<file path="src/rtl/rx_frame_parser_pkg.sv">
// Shared frame definitions for the receive parser and the transmit frame generator:
// state encodings, error codes and CRC-16/MODBUS constants.
package rx_frame_parser_pkg;

   typedef enum logic [2:0] {
      S_ID1  = 3'd0,
      S_ID2  = 3'd1,
      S_CNT1 = 3'd2,
      S_CNT2 = 3'd3,
      S_CMD  = 3'd4,
      S_CRC1 = 3'd5,
      S_CRC2 = 3'd6
   } state_t;

   localparam logic [1:0]  ERR_TIMEOUT = 2'd0;
   localparam logic [1:0]  ERR_ID      = 2'd1;
   localparam logic [1:0]  ERR_LEN     = 2'd2;
   localparam logic [1:0]  ERR_CRC     = 2'd3;

   localparam logic [15:0] CRC_INIT  = 16'hFFFF;
   localparam logic [15:0] CRC_POLY  = 16'hA001;
   localparam logic [15:0] FRAME_CNT = 16'h0001;

   // One reflected shift of the CRC register.
   function automatic logic [15:0] crc_bit_step(input logic [15:0] c);
      crc_bit_step = c[0] ? ((c >> 1) ^ CRC_POLY) : (c >> 1);
   endfunction

endpackage

</file>
<file path="src/rtl/rx_frame_parser_crc16.sv">
// Combinational CRC-16/MODBUS update for one byte, LSB first, fully unrolled.
module crc16_byte
   import rx_frame_parser_pkg::*;
(
   input  logic [15:0] crc_in,
   input  logic [7:0]  data,
   output logic [15:0] crc_out
);

   logic [15:0] stage [0:8];

   always_comb begin
      stage[0] = crc_in ^ {8'h00, data};
      for (int i = 0; i < 8; i++) begin
         stage[i+1] = crc_bit_step(stage[i]);
      end
      crc_out = stage[8];
   end

endmodule

</file>
<file path="src/rtl/rx_frame_parser.sv">
// Byte-stream frame parser: ID1 ID2 CNT1 CNT2 CMD CRC1 CRC2, with ID/length/CRC
// checking and an inter-byte timeout; accepted commands appear on cmd/cmd_flag.
module rx_frame_parser
   import rx_frame_parser_pkg::*;
#(
   parameter logic [15:0] DEV_ID      = 16'h0000,
   parameter int unsigned TIMEOUT_CYC = 100000,
   parameter bit          CRC_EN      = 1'b1
) (
   input  logic       sys_clk,
   input  logic       sys_rst,
   input  logic [7:0] rx_data,
   input  logic       rx_data_flag,
   output logic [7:0] cmd,
   output logic       cmd_flag,
   output logic       frame_err,
   output logic [1:0] err_code
);

   localparam int          TW     = $clog2(TIMEOUT_CYC + 1);
   localparam logic [TW-1:0] T_LAST = TW'(TIMEOUT_CYC - 1);

   state_t        state;
   logic [15:0]   crc;
   logic [15:0]   crc_next;
   logic [TW-1:0] tcnt;
   logic [7:0]    cnt_hi;
   logic [7:0]    cmd_buf;
   logic          crc_hi_ok;

   crc16_byte u_crc (
      .crc_in  (crc),
      .data    (rx_data),
      .crc_out (crc_next)
   );

   // Frame payload capture; only meaningful while the FSM sits in the matching state.
   always_ff @(posedge sys_clk) begin
      if (rx_data_flag) begin
         case (state)
            S_CNT1:  cnt_hi    <= rx_data;
            S_CMD:   cmd_buf   <= rx_data;
            S_CRC1:  crc_hi_ok <= (rx_data == crc[15:8]);
            default: ;
         endcase
      end
   end

   always_ff @(posedge sys_clk or negedge sys_rst) begin
      if (!sys_rst) begin
         state     <= S_ID1;
         crc       <= CRC_INIT;
         tcnt      <= '0;
         cmd       <= 8'h00;
         cmd_flag  <= 1'b0;
         frame_err <= 1'b0;
         err_code  <= ERR_TIMEOUT;
      end else begin
         cmd_flag  <= 1'b0;
         frame_err <= 1'b0;
         if (rx_data_flag) begin
            // A byte always wins over an expiring timeout.
            tcnt <= '0;
            case (state)
               S_ID1: begin
                  if (rx_data == DEV_ID[15:8]) begin
                     state <= S_ID2;
                     crc   <= crc_next;
                  end
               end
               S_ID2: begin
                  if (rx_data == DEV_ID[7:0]) begin
                     state <= S_CNT1;
                     crc   <= crc_next;
                  end else begin
                     state     <= S_ID1;
                     crc       <= CRC_INIT;
                     frame_err <= 1'b1;
                     err_code  <= ERR_ID;
                  end
               end
               S_CNT1: begin
                  state <= S_CNT2;
                  crc   <= crc_next;
               end
               S_CNT2: begin
                  if ({cnt_hi, rx_data} == FRAME_CNT) begin
                     state <= S_CMD;
                     crc   <= crc_next;
                  end else begin
                     state     <= S_ID1;
                     crc       <= CRC_INIT;
                     frame_err <= 1'b1;
                     err_code  <= ERR_LEN;
                  end
               end
               S_CMD: begin
                  state <= S_CRC1;
                  crc   <= crc_next;
               end
               S_CRC1: state <= S_CRC2;
               S_CRC2: begin
                  if (!CRC_EN || (crc_hi_ok && rx_data == crc[7:0])) begin
                     cmd      <= cmd_buf;
                     cmd_flag <= 1'b1;
                  end else begin
                     frame_err <= 1'b1;
                     err_code  <= ERR_CRC;
                  end
                  state <= S_ID1;
                  crc   <= CRC_INIT;
               end
               default: begin
                  state <= S_ID1;
                  crc   <= CRC_INIT;
               end
            endcase
         end else if (state != S_ID1) begin
            if (tcnt == T_LAST) begin
               state     <= S_ID1;
               crc       <= CRC_INIT;
               tcnt      <= '0;
               frame_err <= 1'b1;
               err_code  <= ERR_TIMEOUT;
            end else begin
               tcnt <= tcnt + 1'b1;
            end
         end
      end
   end

endmodule

</file>
<file path="config.mk">
export PLATFORM = ihp-sg13g2
export DESIGN_NAME = rx_frame_parser
export DESIGN_NICKNAME = d
export VERILOG_FILES = /design/src/rtl/rx_frame_parser_pkg.sv /design/src/rtl/rx_frame_parser_crc16.sv /design/src/rtl/rx_frame_parser.sv
export SDC_FILE = /design/constraint.sdc
export NUM_CORES = 1
export LEC_CHECK = 0
export BUFFER_PORTS_ARGS = -buffer_cell sg13g2_buf_2
export CELL_PAD_IN_SITES_DETAIL_PLACEMENT = 1
export CELL_PAD_IN_SITES_GLOBAL_PLACEMENT = 1
export CORE_MARGIN = 22
export CORE_UTILIZATION = 49
export DETAILED_ROUTE_END_ITERATION = 12
export PLACE_DENSITY = 0.8
export SLEW_MARGIN = 20
export SYNTH_ARGS = -nofsm -noshare
export SYNTH_HDL_FRONTEND = slang
export SYNTH_SLANG_ARGS = --single-unit
</file>
<file path="constraint.sdc">
create_clock -name sys_clk -period 1.5 [get_ports sys_clk]
set_input_delay 0.3 -clock sys_clk [delete_from_list [all_inputs] [get_ports sys_clk]]
set_output_delay 0.3 -clock sys_clk [all_outputs]
set_load 0.01 [all_outputs]
</file>
* Word-level counts from Yosys, hierarchy flattened
Cells that the tools add are included.
** Operators by class
- Bitwise gates (word level) :: 9
- Mux-type cells :: 42
- Equal/unequal tests :: 16
- Reductions and logical operators :: 14
- Add/subtract/negate cells :: 1
** Operator list (number)
- $mux 16 :: 14
- $pmux 16 s5 :: 1
- $mux 17 :: 3
- $not 2->3 :: 8
- $pmux 3 s6 :: 1
- $add 17x1->17 const B :: 1
- $eq 17x17->1 const B :: 1
- $eq 16x1->1 const B :: 1
- $eq 8x8->1 :: 2
- $xor 16x8->16 :: 1
- $mux 3 :: 5
- $mux 2 :: 7
- $ne 3x3->1 const B :: 4
- $eq 3x3->1 const B :: 3
- $mux 1 :: 9
- $logic_not 8->1 :: 1
- $eq 3x2->1 const B :: 2
- $pmux 2 s3 :: 1
- $reduce_and 2->1 :: 3
- $reduce_and 3->1 :: 2
- $reduce_and 6->1 :: 1
- $ne 4x1->1 const B :: 1
- $reduce_and 4->1 :: 1
- $reduce_bool 2->1 :: 2
- other kinds (7) :: 7
** Word-level totals
- Logic and storage cells :: 92
- Flip-flop bits (word level) :: 65

* Logic depth before layout (Yosys ltp)
Gate-level depths: netlist of the first run.
- Depth in word-level cells :: 20
- Gate-level depth with buffers :: 9
- Mapped depth without buffers :: 7

* Hierarchy
A second synthesis of the first run with hierarchy kept.
** Unflattened totals
- Cell total of the unflattened synthesis :: 334
- Area total of the unflattened synthesis :: 6071.0 um2
** By module, submodules not included
- rx_frame_parser :: instances 1, cells each 304, area an instance 5690.0 um2, sequential area each 3184.3 um2
- crc16_byte :: instances 1, cells each 30, area an instance 381.0 um2, sequential area each 0.0 um2

* Least setup slack after synthesis of the first run
OpenSTA, ideal clock, no wires.
- Path kind :: input-to-reg
- Start point :: in rx_data[7]
- End point :: reg crc[14]
- Data required time :: 1.372 ns
- Stages on the path :: 8
- Library setup time :: 0.128 ns
- Arrival time :: 1.235 ns
- Slack :: 0.137 ns
- Buffers on the path :: 1
- Cells stage by stage :: or4_1 nor4_2 nand4_1 a221oi_1 and2_1 buf_2 nand2_1 o21ai_1
** Between the ends
- Longest elaborated chain between the ends :: 4
- Elaborated cells between the ends (all ways) :: 8
- Classes of those cells :: eq/ne (2); mux (4); reduce/logical (2)
** Ends and longest elaborated chain
- start, declared :: RTL line rx_frame_parser.sv:12 : input logic [7:0] rx_data,
- $eq 16x1->1 / $logic_not 8->1 (equally long branches) :: RTL line rx_frame_parser.sv:87, rx_frame_parser.sv:66, rx_frame_parser.sv:72
- $mux 16, on equally long branches :: RTL line rx_frame_parser.sv:87, rx_frame_parser.sv:72
- $pmux 16 s5 :: RTL line rx_frame_parser.sv:64 : case (state)
- $mux 16 :: RTL line rx_frame_parser.sv:61 : if (rx_data_flag) begin
- end signal, assigned :: RTL line rx_frame_parser.sv:68 : crc <= crc_next;
- end signal, assigned :: RTL line rx_frame_parser.sv:84 : crc <= crc_next;
- end signal, assigned :: RTL line rx_frame_parser.sv:89 : crc <= crc_next;
- end, declared :: RTL line rx_frame_parser.sv:24 : logic [15:0] crc;
Parallel ways exist; a longest one is shown, timed or not.
A chain may end at the register's enable or synchronous reset.

* Worst setup path after layout of the first run
- Start point :: reg state[0]
- End point :: reg crc[14]
** Between the ends
- Longest elaborated chain between the ends :: 4
- Elaborated cells between the ends (all ways) :: 14
- Classes of those cells :: eq/ne (7); mux (2); reduce/logical (5)
** Ends and longest elaborated chain
- start, declared :: RTL line rx_frame_parser.sv:23 : state_t state;
- start signal, assigned :: RTL line rx_frame_parser.sv:51 : state <= S_ID1;
- start signal, assigned :: RTL line rx_frame_parser.sv:67 : state <= S_ID2;
- start signal, assigned :: RTL line rx_frame_parser.sv:73 : state <= S_CNT1;
- $eq 3x3->1 / $eq 3x2->1 (equally long branches) :: RTL line rx_frame_parser.sv:64
- $reduce_or 2->1 (no line)
- $pmux 16 s5 :: RTL line rx_frame_parser.sv:64
- $mux 16 :: RTL line rx_frame_parser.sv:61
- end signal, assigned :: RTL line rx_frame_parser.sv:68
- end signal, assigned :: RTL line rx_frame_parser.sv:74 : crc <= crc_next;
- end signal, assigned :: RTL line rx_frame_parser.sv:84
Parallel ways exist; a longest one is shown, timed or not.

==> out/results.ini, run 1 <==
[power]
power_mw=5.65
power.switching_mw=1.37
pwr-share-clk_pct=23.9
switching_share_pct=24.2
powerDensity_nw_per_um2=785
power_frac_seq_pct=53.7
p_leak_nw=299
pwr-share-comb_pct=22.4
irDropWorstVdd_mv=7.22
p_int_mw=4.28

[finish]
fin_nets=444
nFillCells=787
final_common_cell=dfrbpq_1
multi_input_area_um2=2630
area_growth_pct=20.2
final_cell_mix=dfrbpq_1 (65), buf_1 (59), nor2_1 (31), buf_2 (29), inv_1 (27)
drive_gt1_share_pct=12.8
diodes=0
seqCellArea_um2=3180

[setup_path]
ff2ff_setup_slack_ps=120
setup.worst_path.end_class=flop
arrival_ps=1580
worstPathMaxFanout=7
critical_path_class=reg -> reg
worst_setup_path_start_kind=flop
crit_required_ps=1700

[clocking]
htreeDepth=4
cts_tree=done
root_buffer=buf_4
cts.clk_slew.worst_paths_ps=30
clockBufferDepth=2
cts_hold_buf=0
clk-insertion-delay-late_ps=330
cts.sinks=65
numCtsBuffers=17

[yosys]
synth.avg_cell_area_um2=18.7
seq_area_frac_synth_pct=53.2
synth_area_leader_cell=dfrbpq_1
yosys.area.top_type_share_pct=53.2
syn_inst=320
synth_area_leaders=dfrbpq_1 (53%), mux2_1 (7.6%), xor2_1 (6.1%)
syn_area_um2=5990
synth-warning-count=1
synth_ff_type=dfrbpq_1
ys_seq_elements=65
synth.distinct_cells=34

[global_route]
grt_pass1_vias=2916
grtUsageTotal_pct=7.02
grt_max_degree=17
antenna_found_initial=0
grt_pass1_wl_um=18800
grt_remaining_overflow=0

[route]
drt_wl_total_um=11700
dr.pass1.iters=4
drt_iter0_markers=134
via_per_inst=5.91
drc=0
via_count=2634
wl_per_cell_um=26.1
ant_nets=0

[sta]
drv_fanout=1
slew_headroom_pct=90.1
tightest_slew_ps=249
drv_slew=0
hold_viol=0
grt_setup_unrepaired=false
hold_ws_ps=172
period_needed_ps=1380
setup_viol=0
fin_crit_sh_pct=91.9
fmaxAchievable_mhz=725
fin_skew_ps=4.76

[floorplan]
ios=23
tapCellCount=0
rows=29
start_util_pct=49.5
core-area_um2=12100
die_h_um=155
die_w_um=155
die_area_um2=23900

[placement]
dpl.hpwl_um=8860
portBuffers=22
gp_congestion=0.469

[outcome]
violations=fanout limit
status=finished with violations

[run]
maxCapViolCount=0

[worst_hold_path]
hp-class=in -> async

## critical path, stage by stage, from the launching register on
cell and delay [ps]:
dfrbpq_1 260, or3_1 170, nand3_1 150, nor3_2 180, a21o_1 200, and2_2 170, nand2_1 70, o21ai_1 50
## power by group through the flow
stage | logic, mW | clock network (mW) | registers [mW]
6_report | 1.27 | 1.35 | 3.03
5_1_grt | 1.40 | 1.45 | 3.06
4_1_cts | 1.26 | 1.37 | 3.04
3_5_place_dp | 1.23 | 0 | 3.06
3_3_place_gp | 1.20 | 0 | 3.04
2_1_floorplan | 0.844 | 0 | 3.00
## state kept, by name (all words and copies together), names as in the netlist
signal     cells
tcnt          17
cnt_hi         8
crc           16
cmd            8
frame_err      1
crc_hi_ok      1
cmd_buf        8
cmd_flag       1
state          3
err_code       2
## through the flow
| step | util [%] | worst slack [ps] | cell area [um^2] | setup TNS [ps] | instances |
|---|---|---|---|---|---|
| after global placement | 55.4 | -60.5 | 6710 | -503 | 412 |
| after global routing | 59.5 | 0.316 | 7200 | 0 | 446 |
| after detailed placement | 55.4 | -104 | 6710 | -1000 | 412 |
| final | 59.5 | 121 | 7200 | 0 | 446 |
| after floorplan | - | 137 | 6110 | 0 | 336 |
| after CTS | 59.3 | 58.4 | 7180 | 0 | 444 |
## worst paths after layout
kind	from	endpoint	depth (start not counted)
setup / recovery	state[0]	crc[14]	7
hold / removal	sys_rst	crc[9]	1
setup reg to reg	state[0]	crc[14]	7
hold reg to reg	crc[6]	crc[6]	2
max in group asynchronous	sys_rst	crc[6]	3
min in group sys_clk	rx_data[0]	cmd_buf[0]	2
## layout make-up
type                       instances  area share, %
clock buffer                      17           5.44
clock inverter                    15           1.13
inverter                          12          0.907
multi-input combinational        230           36.6
sequential                        65           44.2
tie                               17           1.71
timing repair buffer              90           10.0
## layer usage
layer	routed length [um]	global-route usage (%)
Metal2	6620	18.8
Metal3	4900	10.3
Metal4	137	0
Metal5	0	0
## Yosys cell counts (all sizes together), types with 4 or more instances
cell type  count
a21oi          8
a22oi          8
and2           6
and3           4
buf           12
dfrbpq        65
inv           12
mux2          27
nand2         25
nand3          6
nand4         14
nor2          31
nor2b          6
nor3           9
o21ai         24
xnor2         18
xor2          25
## cell families after synthesis
family | share of synthesized area (%)
AOI/OAI and AO/OA | 7.17
xor gates and xnor gates | 10.4
buffers and inverters | 2.82
DFF | 53.2
muxes | 8.24
other | 0.121
and+or+nand+nor | 18.1
## repair_timing
action,4_1_cts,5_1_grt
gates resized for setup,0,1
setup buffers,0,2
endpoints found under the setup margin,0,13
Power figures use the tool's default switching activity.
==> inputs of run 2 (changes only) <==
Settings changed: CORE_UTILIZATION 49 to 50, CTS_BUF_LIST from default to sg13g2_buf_2 sg13g2_buf_4 sg13g2_buf_8, PLACE_DENSITY 0.8 to 0.81.
==> out/results.ini, run 2 (synthesis results as in run 1) <==
[outcome]
status=finished with violations
violations=fanout limit

[finish]
largest_reg_flops=17  ; unchanged
multi_input_area_um2=2640  ; +0.21%
seqCellArea_um2=3180  ; unchanged
nFillCells=735  ; -6.6%
drive_gt1_share_pct=14.1  ; +1.3 points
regMostFlops=tcnt
fin_util_pct=62.3  ; +2.8 points
area_growth_pct=20.0
stdcell_area_um2=7190  ; -0.15%
final_common_cell=dfrbpq_1
largestRegisters=tcnt: 17 flops, crc: 16 flops
diodes=0  ; unchanged
fin_nets=438  ; -1.4%
final_cell_mix=dfrbpq_1 (65), buf_1 (49), nor2_1 (31), buf_2 (31), inv_1 (27)

[floorplan]
tapCellCount=0  ; unchanged
start_util_pct=51.9  ; +2.4 points
die_h_um=153  ; -0.72%
core-area_um2=11500  ; -4.7%
die_w_um=153  ; -0.72%
ios=23  ; unchanged
rows=28  ; -3.4%
die_area_um2=23500  ; -1.4%

[setup_path]
worst_setup_path_start_kind=flop
r2r_start=cnt_hi[4]
rr_endpoint=crc[2]
ff2ff_setup_slack_ps=60  ; -60 ps
setup.worst_path.end_class=flop
reg2reg_depth=6  ; -1
arrival_ps=1650  ; +70 ps
critical_path_class=reg -> reg
worstPathMaxFanout=7  ; unchanged
crit_required_ps=1710  ; about the same

[sta]
fmaxAchievable_mhz=694  ; -4.3%
hold_viol=0  ; unchanged
period_needed_ps=1440  ; +62.5 ps
drv_fanout=1  ; unchanged
fin_crit_sh_pct=96.1  ; +4.2 points
setup_viol=0  ; unchanged
slew_headroom_pct=89.2  ; -0.93 points
drv_slew=0  ; unchanged
tightest_slew_ps=272  ; +23.4 ps
setup_ws_ps=58.7  ; -62.5 ps
fin_skew_ps=4.26  ; -0.503 ps

[placement]
pre_cts_ws_ps=-85.1  ; +18.8 ps
dpl.hpwl_um=8630  ; -2.6%
placed_area_um2=6700  ; -0.11%
portBuffers=22  ; unchanged
gp_congestion=0.497  ; +5.9%

[route]
drt_wl_total_um=11700  ; +0.60%
drc=0  ; unchanged
via_per_inst=6.04  ; +2.3%
drt_iter0_markers=105  ; -22%
wl_per_cell_um=26.6  ; +2.0%
via_count=2659  ; +0.95%
ant_nets=0  ; unchanged
dr.pass1.iters=4  ; unchanged

[power]
irDropWorstVdd_mv=8.17  ; +13%
power_mw=5.68  ; +0.46%
powerDensity_nw_per_um2=790  ; +0.61%
p_leak_nw=264  ; -12%

[global_route]
grt_max_degree=17  ; unchanged
grt_remaining_overflow=0  ; unchanged
antenna_found_initial=0  ; unchanged
grt_pass1_vias=2827  ; -3.1%
grt_pass1_wl_um=18500  ; -1.8%
grtUsageTotal_pct=6.94  ; -0.082 points

[clocking]
cts.clk_slew.worst_paths_ps=30  ; about the same
clockBufferDepth=2  ; unchanged
cts_hold_buf=0  ; unchanged
clk-insertion-delay-late_ps=330  ; about the same
cts_tree=done
numCtsBuffers=17  ; unchanged
cts.sinks=65  ; unchanged
root_buffer=buf_4
htreeDepth=4  ; unchanged

[run]
maxCapViolCount=0  ; unchanged

[worst_hold_path]
hp-class=in -> async

[run 2: layout make-up]
type	instances	share of cell area (%)
sequential	65	44.3
multi-input combinational	230	36.7
timing repair buffer	84	9.80
clock buffer	17	5.45
tie	17	1.72
clock inverter	15	1.14
inverter	12	0.909
[run 2: stage by stage]
step,setup TNS [ps],std cells,hold slack [ps]
floorplan,0,336,272
global placement,-239,407,285
detailed placement,-845,407,299
CTS,0,439,236
global route,-199,440,243
finish,0,440,238
[run 2: worst max path at each step]
stage	start	end	slack, ps	depth (start not counted)
finish	cnt_hi[4]	crc[2]	60	6
global route	cnt_hi[7]	crc[2]	-40	6
CTS	state[1]	crc[3]	20	8
detailed placement	rx_data[7]	crc[2]	-90	8
global placement	rx_data[7]	crc[2]	-40	8
floorplan	rx_data[7]	crc[14]	140	8
[run 2: report_power, final]
| part | total [mW] | internal, mW | switching (mW) |
|---|---|---|---|
| sequential | 3.04 | 2.87 | 0.171 |
| clock | 1.35 | 0.832 | 0.518 |
| combinational | 1.29 | 0.596 | 0.695 |
[run 2: timing repair]
| action | in CTS | in global routing |
|---|---|---|
| endpoints found under the setup margin | 0 | 14 |
| setup buffers | 0 | 1 |
| hold endpoints to repair | 0 | 0 |
| resized for setup | 0 | 2 |
[run 2: layer usage]
metal / global-route usage, % / wire length (um) / up-vias
Metal5: 0 / 6 / -
Metal4: 0 / 140 / 2
Metal3: 10.7 / 5010 / 36
Metal2: 17.9 / 6570 / 1245
Metal1: - / - / 1376
[run 2: critical path, stage by stage (launching register included)]
cell,delay [ps]
dfrbpq_1,180
nor4_1,260
nand4_1,190
a221oi_1,280
and2_2,230
a22oi_1,100
inv_1,70
==> inputs of run 3 (changes only) <==
Settings changed: PLACE_DENSITY 0.81 to 0.82, SYNTH_HIERARCHICAL from default to 1.
==> out/results.ini, run 3 <==
[global_route]
grt_max_degree=17  ; unchanged
grt_pass1_wl_um=18100  ; -2.4%
grt_remaining_overflow=0  ; unchanged
antenna_found_initial=0  ; unchanged
grt_pass1_vias=2802  ; -0.88%
grtUsageTotal_pct=6.79  ; -0.15 points

[floorplan]
rows=28  ; unchanged
die_w_um=154  ; +0.49%
die_area_um2=23800  ; +0.97%
tapCellCount=0  ; unchanged
core-area_um2=11600  ; +0.88%
ios=23  ; unchanged
die_h_um=154  ; +0.49%
start_util_pct=52.2  ; +0.25 points

[setup_path]
cpPeakStageDelay_ps=200  ; -80 ps
crit_required_ps=1700  ; about the same
critPathTopFamily=simple AND/OR/NAND/NOR gates
arrival_ps=1590  ; -60 ps
worst_setup_path_start_kind=flop
crit_buf_inv=2  ; +1
setup.worst_path.end_class=flop
critical_path_class=reg -> reg
critPathSlowestCell=dfrbpq_1
path_cells=and4_1 > nand2_2 > nor4_2 > or2_1 > nand4_1 > buf_4 > buf_1 > o21ai_1
cp.depth=8  ; +2
reg2reg_depth=8  ; +2
worstPathMaxFanout=5  ; -2

[sta]
fin_crit_sh_pct=92.6  ; -3.5 points
drv_fanout=1  ; unchanged
period_needed_ps=1390  ; -52.8 ps
drv_slew=0  ; unchanged
fmaxAchievable_mhz=720  ; +3.8%
setup_viol=0  ; unchanged
setup_ws_ps=112  ; +52.8 ps
slew_headroom_pct=87.1  ; -2.0 points
tightest_slew_ps=323  ; +50.5 ps
hold_viol=0  ; unchanged
fin_skew_ps=4.35  ; +0.0906 ps

[finish]
final_common_cell=dfrbpq_1
regMostFlops=tcnt
diodes=0  ; unchanged
fin_nets=438  ; unchanged
largestRegisters=tcnt: 17 flops, crc: 16 flops
fin_util_pct=62.0  ; -0.28 points
nFillCells=751  ; +2.2%
final_cell_mix=dfrbpq_1 (61), buf_1 (40), inv_1 (37), nand2_1 (32)
largest_reg_flops=17  ; unchanged
drive_gt1_share_pct=14.1  ; unchanged
area_growth_pct=18.9

[route]
wl_per_cell_um=25.7  ; -3.5%
via_per_inst=5.77  ; -4.6%
drc=0  ; unchanged
dr.pass1.iters=4  ; unchanged
drt_wl_total_um=11300  ; -3.5%
via_count=2537  ; -4.6%
drt_iter0_markers=147  ; +40%
ant_nets=0  ; unchanged

[power]
irDropWorstVdd_mv=5.96  ; -27%
powerDensity_nw_per_um2=633  ; -20%
p_leak_nw=268  ; +1.3%

[clocking]
cts_tree=done
cts.clk_slew.worst_paths_ps=30  ; about the same
htreeDepth=4  ; unchanged
root_buffer=buf_4
clk-insertion-delay-late_ps=330  ; about the same
clockBufferDepth=2  ; unchanged
cts.sinks=65  ; unchanged
numCtsBuffers=17  ; unchanged

[worst_hold_path]
hp-class=in -> async

[placement]
gp_congestion=0.487  ; -1.9%
pre_cts_ws_ps=-111  ; -26.0 ps
portBuffers=22  ; unchanged
dpl.hpwl_um=8670  ; +0.53%

[yosys]
ys_seq_elements=65  ; unchanged
seq_area_frac_synth_pct=52.5  ; -0.72 points
yosysMostFrequentCell=dfrbpq_1
synth_ff_type=dfrbpq_1
syn_inst=334  ; +4.4%
synth-warning-count=4  ; +3
synth_area_leader_cell=dfrbpq_1
yosys.area.top_type_share_pct=52.5  ; -0.72 points
synth_top_cells_by_count=dfrbpq_1 (65), nand2_1 (33), xor2_1 (29)
synth.avg_cell_area_um2=18.2  ; -2.9%
syn_area_um2=6070  ; +1.4%
synth_area_leaders=dfrbpq_1 (52%), mux2_1 (7.8%), xor2_1 (6.9%)
synth.distinct_cells=29  ; -15%

[run]
maxCapViolCount=0  ; unchanged

[outcome]
status=finished with violations
violations=fanout limit

==> run 3: metal layers <==
| metal | vias to the layer above | wire [um] | track usage [%] |
|---|---|---|---|
| Metal3 | 37 | 4520 | 9.81 |
| Metal1 | 1353 | - | - |
| Metal2 | 1144 | 6650 | 18.3 |
| Metal5 | - | 16 | 0 |
| Metal4 | 3 | 136 | 0.0968 |
==> run 3: logic make-up (layout without fill, tap and decap cells) <==
family	after synthesis	in the layout	synth area share [%]
xor+xnor	50	50	12.0
mux	26	26	7.77
flops	65	65	52.5
buf+inv	38	128	4.12
other cells	1	17	0.120
compound gates	40	40	6.49
simple gates	114	114	17.1
==> run 3: report_power, final <==
part / switching, mW / internal, mW
Combinational: 0.309 / 0.277
Clock: 0.517 / 0.833
Sequential: 0.0827 / 2.55
Total: 0.909 / 3.66
==> run 3: cell type report <==
class | instances | area [um^2] | share of cell area (%)
Inverter | 22 | 120 | 1.66
Sequential cell | 65 | 3190 | 44.2
Tie cell | 17 | 123 | 1.71
Multi-Input combinational cell | 230 | 2640 | 36.6
Timing Repair Buffer | 74 | 666 | 9.23
Clock buffer | 17 | 392 | 5.43
Clock inverter | 15 | 81.6 | 1.13
==> run 3: final timing paths <==
| kind | startpoint | endpoint | slack [ps] |
|---|---|---|---|
| max | tcnt[1] | crc[0] | 110 |
| min | sys_rst | frame_err | 190 |
| max reg2reg | tcnt[1] | crc[0] | 110 |
| min reg2reg | tcnt[15] | tcnt[15] | 290 |
| max in group asynchronous | sys_rst | cmd[0] | 900 |
| min in group sys_clk | rx_data[6] | cmd_buf[6] | 200 |
==> run 3: stage by stage <==
| stage | power (mW) | hold slack [ps] | cells | TNS (ps) | instance area, um^2 |
|---|---|---|---|---|---|
| 3_3_place_gp | 3.20 | 298 | 405 | -23.5 | 6680 |
| 5_1_grt | 4.74 | 172 | 440 | -3.27 | 7220 |
| 2_1_floorplan | 3.03 | 274 | 350 | 0 | 6190 |
| 6_report | 4.57 | 189 | 440 | 0 | 7220 |
| 4_1_cts | 4.60 | 181 | 437 | 0 | 7150 |
| 3_5_place_dp | 3.23 | 301 | 405 | -1030 | 6680 |
==> run 3: what timing repair did <==
item / in CTS / in global routing
setup buffers: 0 / 3
hold buffers: 0 / 0
endpoints found under the setup margin: 0 / 17
resized for setup: 0 / 8
endpoints found under the hold margin: 0 / 0
==> run 3: worst reg2reg max path, stage delays in order (launching register included) <==
cell      delay, ps
dfrbpq_1        200
and4_1          200
nand2_2          90
nor4_2          200
or2_1           130
nand4_1         120
buf_4           130
buf_1            90
o21ai_1          90
